$ cat src/rtl/instr_feeder.sv
// rtl/instr_feeder.sv - program sequencer driving DIN/Run of the 9-bit multicycle processor
// Optional single-step mode: define FEEDER_SINGLE_STEP_EN to add the Step input and STEP state.
module instr_feeder #(
  parameter int ADDR_W = 5,
  parameter int WORD_W = 9
) (
  input  logic              Clock,
  input  logic              Resetn,
  input  logic              Start,
  input  logic [ADDR_W-1:0] LastAddr,
  input  logic              WrEn,
  input  logic [ADDR_W-1:0] WrAddr,
  input  logic [WORD_W-1:0] WrData,
  input  logic              ProcDone,
`ifdef FEEDER_SINGLE_STEP_EN
  input  logic              Step,
`endif
  output logic [WORD_W-1:0] DOUT,
  output logic              Run,
  output logic              Busy,
  output logic              Halted,
  output logic [7:0]        InstrCount
);

  localparam int DEPTH = 1 << ADDR_W;
  localparam logic [2:0] OP_MVI = 3'b001;

  typedef enum logic [2:0] {
    S_IDLE  = 3'd0,
    S_ISSUE = 3'd1,
    S_DATA  = 3'd2,
`ifdef FEEDER_SINGLE_STEP_EN
    S_STEP  = 3'd4,
`endif
    S_WAIT  = 3'd3
  } state_t;

  state_t state, state_next;

  logic [WORD_W-1:0] mem [0:DEPTH-1];
  logic [ADDR_W-1:0] pc;
  logic [ADDR_W-1:0] pc_plus1;
  logic [WORD_W-1:0] cur_word;
  logic              is_mvi;
  logic [ADDR_W:0]   len_w;
  logic [ADDR_W:0]   pc_sum;
  logic              halt;
  logic              complete;
  logic              start_ok;

  // Memory is frozen while busy, so mem[pc] still identifies the current instruction in DATA/WAIT.
  assign cur_word = mem[pc];
  assign is_mvi   = (cur_word[WORD_W-1 -: 3] == OP_MVI);
  assign pc_plus1 = pc + ADDR_W'(1);
  assign len_w    = is_mvi ? (ADDR_W+1)'(2) : (ADDR_W+1)'(1);
  assign pc_sum   = {1'b0, pc} + len_w;
  assign halt     = (pc_sum > {1'b0, LastAddr});
  assign start_ok = (state == S_IDLE) && Start;

  always_ff @(posedge Clock) begin
    if (state == S_IDLE && WrEn) begin
      mem[WrAddr] <= WrData;
    end
  end

  always_ff @(posedge Clock or negedge Resetn) begin
    if (!Resetn) begin
      state <= S_IDLE;
    end else begin
      state <= state_next;
    end
  end

  always_comb begin
    state_next = state;
    Run        = 1'b0;
    DOUT       = '0;
    Busy       = 1'b1;
    complete   = 1'b0;
    case (state)
      S_IDLE: begin
        Busy = 1'b0;
        if (Start) state_next = S_ISSUE;
      end
      S_ISSUE: begin
        Run        = 1'b1;
        DOUT       = cur_word;
        state_next = is_mvi ? S_DATA : S_WAIT;
      end
      S_DATA: begin
        DOUT = mem[pc_plus1];
        if (ProcDone) complete = 1'b1;
        else          state_next = S_WAIT;
      end
      S_WAIT: begin
        if (ProcDone) complete = 1'b1;
      end
`ifdef FEEDER_SINGLE_STEP_EN
      S_STEP: begin
        if (Step) state_next = S_ISSUE;
      end
`endif
      default: begin
        state_next = S_IDLE;
      end
    endcase
    if (complete) begin
`ifdef FEEDER_SINGLE_STEP_EN
      state_next = halt ? S_IDLE : S_STEP;
`else
      state_next = halt ? S_IDLE : S_ISSUE;
`endif
    end
  end

  always_ff @(posedge Clock or negedge Resetn) begin
    if (!Resetn) begin
      pc         <= '0;
      InstrCount <= '0;
      Halted     <= 1'b0;
    end else if (start_ok) begin
      pc         <= '0;
      InstrCount <= '0;
      Halted     <= 1'b0;
    end else if (complete) begin
      pc         <= pc_sum[ADDR_W-1:0];
      InstrCount <= InstrCount + 8'd1;
      if (halt) Halted <= 1'b1;
    end
  end

endmodule

$ cat config.mk
export PLATFORM = asap7
export DESIGN_NAME = instr_feeder
export DESIGN_NICKNAME = d
export VERILOG_FILES = /design/src/rtl/instr_feeder.sv
export SDC_FILE = /design/constraint.sdc
export NUM_CORES = 1
export LEC_CHECK = 0
export ABC_AREA = 1
export BUFFER_PORTS_ARGS = -buffer_cell BUFx2_ASAP7_75t_R
export CORE_ASPECT_RATIO = 0.75
export CORE_MARGIN = 0.5
export CORE_UTILIZATION = 45
export CORNER = WC
export CTS_BUF_LIST = BUFx8_ASAP7_75t_R
export DETAILED_ROUTE_END_ITERATION = 12
export GPL_ROUTABILITY_DRIVEN = 0
export GPL_TIMING_DRIVEN = 0
export SETUP_SLACK_MARGIN = 50.0
export SLEW_MARGIN = 30
export SYNTH_ARGS = -nofsm -noshare
export SYNTH_HDL_FRONTEND = slang
export SYNTH_SLANG_ARGS = --single-unit
$ cat constraint.sdc
# times in ps, capacitances in fF
create_clock -name Clock -period 1165 [get_ports Clock]
set_input_delay 0 -clock Clock [delete_from_list [all_inputs] [get_ports Clock]]
set_output_delay 0 -clock Clock [all_outputs]
set_load 10 [all_outputs]
# After elaboration in Yosys (flattened, before gate mapping)
# Memories as Yosys holds them, arrays and structs flattened.
# Index checks and enable logic that the tools add are counted.
# Widths: inputs -> output; s select.
# totals
n_memories	1
ram_bits	288
inputBits	24
ff_bits	17
# op_classes
n_reduce_logical	8
muxes	21
addsub	3
order_cmp	1
eq_ne	7
# mem_list
memory	words	word_bits	read_ports	rd_clocked_by_memory_dff	write_ports	line_no	source
mem	32	9	2	0	1	40	logic [WORD_W-1:0] mem [0:DEPTH-1];
# op_table
cell	count
$pmux 9 s2	1
$mux 8	2
$pmux 3 s4	1
$mux 1	11
$mux 5	2
$mux 3	3
$add 8x1->8 const B	1
$add 5x2->6	1
$eq 3x1->1 const B	2
$eq 3x2->1 const B	2
$gt 6x5->1	1
$ne 3x3->1 const B	2
$add 5x1->5 const B	1
$reduce_bool 2->1	2
$logic_not 3->1	1
$reduce_and 3->1	1
$logic_and 1x1->1	2
$mux 2	1
$ne 2x2->1 const B	1
$reduce_and 2->1	1
$reduce_or 2->1	1

# Longest topological paths before layout
# An unclocked memory read counts as a cell.
# logic_depth
word_depth	8
depth_mapped	19

# Worst setup path after synthesis
# No wires, ideal clock.
# synth_timing
path_kind	register to output
from	register pc[0]
to	output port DOUT[7]
stages_incl_launch_ff	13
required_ps	1165.0
setup_slack_ps	547.8
t_arrival_ps	617.2
path_cell_list	DFFASRHQNx1 > BUFx12f > BUFx12f > NOR2x2 > AND2x2 > NOR2x1 > INVx1 > BUFx2 > BUFx2 > OA211x2 > NOR2x1 > AO21x1 > OAI22x1
# synth_between
elab_chain_len	3
# synth_rtl
item	line_no	source
from (decl)	41	logic [ADDR_W-1:0] pc;
from (signal assigned)	126	pc <= pc_sum[ADDR_W-1:0];
$add 5x1->5	54	assign pc_plus1 = pc + ADDR_W'(1);
$mem_v2 32x9 *	n/a	
$pmux 9 s2 *	80	case (state)
to (decl)	18	output logic [WORD_W-1:0] DOUT,
# Every way passes the cells marked *; elsewhere a longest branch is shown, timed or not.

# Worst setup path in the final report
# layout_timing
from	register pc[0]
to	output port DOUT[3]
# Same word-level chain as after synthesis.

==> summary.md <==
| Metric | Value |
|---|---|
| Hold Path Class | in2reg |
| Setup violators final | 0 |
| Synth async-reset ratio | between 5 and 6% |
| All-Layer GR Usage | 16.9% |
| Peak Freq | between 900 and 1000 MHz |
| Vias in the first global route | 18,300 |
| Worst Setup Start Kind | register |
| Post-CTS Setup Bufs | 0 |
| Clk pin slew, worst setup/hold paths | about 23 ps |
| Placed cell count | 2,451 |
| Mapped Avg Cell Area | ~0.12 µm² |
| Worst-Margin Slew | ~220 ps |
| Required time worst endpoint | 1165 ps |
| Part of the Yosys area used for sequential elements | 34.6% |
| Antenna-violating nets left | 0 |
| Hold path depth | 5 |
| Number of buffers created by CTS | 39 |
| 1st-iter DRT viols | between 500 and 600 |
| Global route total overflow | 0 |
| DR vias/cell | roughly 8.5 |
| Number of max-cap violations | 0 |
| Register Area | about 90 µm² |
| Proportion of layout cells with a drive suffix above 1 | ~18% |
| Row cnt | 76 |
| Cell Area, Synth | 260 µm² |
| TritonRoute pass-1 iters | 4 |
| Io pins | 44 |
| Synth Register Bits | about 300 |
| Diodes inserted | 0 |
| CTS tree | done |
| Commonest non-fill, non-tap cell in the layout | NOR2x1 |
| Area of the multi-input gates | 140 µm² |
| Synth Warn # | 1 |
| Critical R2R Capture | Halted$_DFFE_PN0P_ |
| Area of the core | ~570 µm² |
| I/O Buffers | 43 |
| Hold path endpoint | mem[10][8]$_DFFE_PP_ |
| Crit path time final | around 1000 ps |
| Max FO, Critical Path | 10 |
| Clock sinks | a little over 300 |
| Via count | around 22,000 |
| Origin of the worst min-delay path | WrData[8] |
| FILL cells | around 3,000 |
| Distinct cells, synth | 41 |
| R2R depth | 20 |
| Fin nets | ~2,400 |
| Die H | about 22 µm |
| Most frequent cells in the layout | 398 x NOR2x1, 357 x INVx1, 347 x AO21x1, 288 x DFFHQNx1, 236 x BUFx2 |
| Layout Cells excl Fill | 2,560 |
| Syn Inst Count | roughly 2,200 |
| Max-slew violation count | 0 |
| Status | finished, final reports clean |
| Starting density of the core | a little under half |
| Area grow syn2layout | 8.12% |
| R2r setup slk | 366 ps |
| Crit end category | output port |
| Unrepaired setup endpoints after global routing | no |
| # DRC | 0 |
| Routed WL per cell | about 3.5 µm |
| Worst rel slew slack | between 30% and 40% |
| Setup tns final | 0 ps |
| Signal arrival time at the worst endpoint | roughly 1000 ps |
| P per Cell Area | 3700 nW/µm² |
| Crit share post-route | a little under nine tenths |
| Post-synth top flop | DFFHQNx1 |
| # resized after CTS | 0 |
| Buffer depth of the longest clock path | 3 |
| Worst vdd ir | about 0.0016 V |
| Final hold vios | 0 |
| Final Skew | 8.73 ps |
| Final Cell Area | roughly 280 µm² |
| First-pass GRT wire length | between 10 and 15 mm |
| Pin count of the biggest net entering global routing | 17 |
| HPWL Detailed | between 6 and 7 mm |
| R2R Path Start | pc[3]$_DFFE_PN0P_ |
| CP Class | reg2out |
| Clk root buf | BUFx8 |
| Hold-fix buffers, CTS | 46 |
| Total wire length | 8.97 mm |
| H-tree levels | 2 |
| Leakage Power | 3530 nW |
| Die area | ~630 µm² |
| Die Width | about 29 µm |
| Post-Place Cell Area | ~270 µm² |
| Worst-Skew Late Latency | 125 ps |
[synth_stat cells (all sizes together), types with 15 or more instances]
| library cell | number | area (µm²) |
|---|---|---|
| AO21 | 347 | 30.4 |
| OA211 | 18 | 2.10 |
| AO32 | 15 | 1.75 |
| OA21 | 55 | 5.61 |
| AND2 | 19 | 1.66 |
| AND3 | 27 | 2.36 |
| NAND2 | 91 | 8.31 |
| OR3 | 35 | 3.06 |
| OAI21 | 70 | 8.16 |
| INV | 351 | 15.7 |
| DFFHQN | 288 | 84.0 |
| AO221 | 71 | 10.4 |
| NOR2 | 409 | 36.4 |
| AOI21 | 52 | 6.07 |
| BUF | 169 | 14.0 |
| AO22 | 121 | 15.9 |
| DFFASRHQN | 16 | 6.07 |
[report_power, final]
group,switching [mW],internal [mW],total [mW]
combinational,0.360,0.176,0.538
clock,0.0911,0.0984,0.190
sequential,0.0149,0.296,0.312
total,0.466,0.571,1.04
[per-stage QoR]
stage          worst slack (ps)  utilization, %  hold slack [ps]  power [mW]
6_report                    160            49.5             4.21        1.04
5_1_grt                     163            49.5             3.03        1.06
4_1_cts                     196            49.5             1.48        1.03
3_5_place_dp                333            47.4             22.8       0.839
3_3_place_gp                317            47.4             23.5       0.838
2_1_floorplan               548               -            -28.2       0.702
[critical path, cell delays in order, from the launching register on]
cell	delay (ps)
DFFASRHQNx1	98
BUFx12f	42
BUFx12f	35
NOR2x2	33
NOR2x1	60
NOR2x1	89
INVx1	108
BUFx2	97
BUFx2	83
OA211x2	64
NOR2x1	21
AOI21x1	19
AO21x1	44
BUFx2	65
[cell type report]
type / count / area share [%]
tap: 191 / 1.98
multi-input combinational: 1377 / 49.9
timing repair buffer: 89 / 2.31
sequential: 304 / 32.0
clock buffer: 42 / 2.61
tie: 16 / 0.249
buffer: 169 / 4.97
clock inverter: 21 / 0.373
inverter: 351 / 5.59
[cell families (layout without fill, tap and decap cells)]
group	Yosys count	in the layout	share of synthesized area, %
AOI/OAI and AO/OA	778	778	32.9
and+or+nand+nor	596	596	20.9
buffers and inverters	520	672	11.4
DFF	304	304	34.6
xor gates and xnor gates	3	3	0.191
other	1	16	0.0168
[registers in the layout, summed over array words and instances (netlist names)]
signal	flops
mem	288
Halted	1
state	2
InstrCount	8
pc	5
[worst max-delay path by stage]
| stage | start | to | slack [ps] | depth (start not counted) |
|---|---|---|---|---|
| 4_1_cts | pc[0]$_DFFE_PN0P_ | DOUT[3] | 196 | 13 |
| 3_5_place_dp | pc[0]$_DFFE_PN0P_ | DOUT[3] | 333 | 13 |
| 5_1_grt | pc[0]$_DFFE_PN0P_ | DOUT[3] | 163 | 13 |
| 3_3_place_gp | pc[0]$_DFFE_PN0P_ | DOUT[3] | 317 | 13 |
| 2_1_floorplan | pc[0]$_DFFE_PN0P_ | DOUT[7] | 548 | 12 |
| 6_report | pc[0]$_DFFE_PN0P_ | DOUT[3] | 160 | 13 |
[routing by layer]
metal  vias to the layer above  global-route usage [%]  wire [µm]
M7                           -                       0          0
M6                           0                   0.340         38
M1                        7584                       -          -
M2                       11800                    40.9       3310
M5                          21                    2.77        204
M3                        2066                    30.7       3820
M4                         232                    8.59       1600
Note: power is estimated with default switching activity, not from simulation.
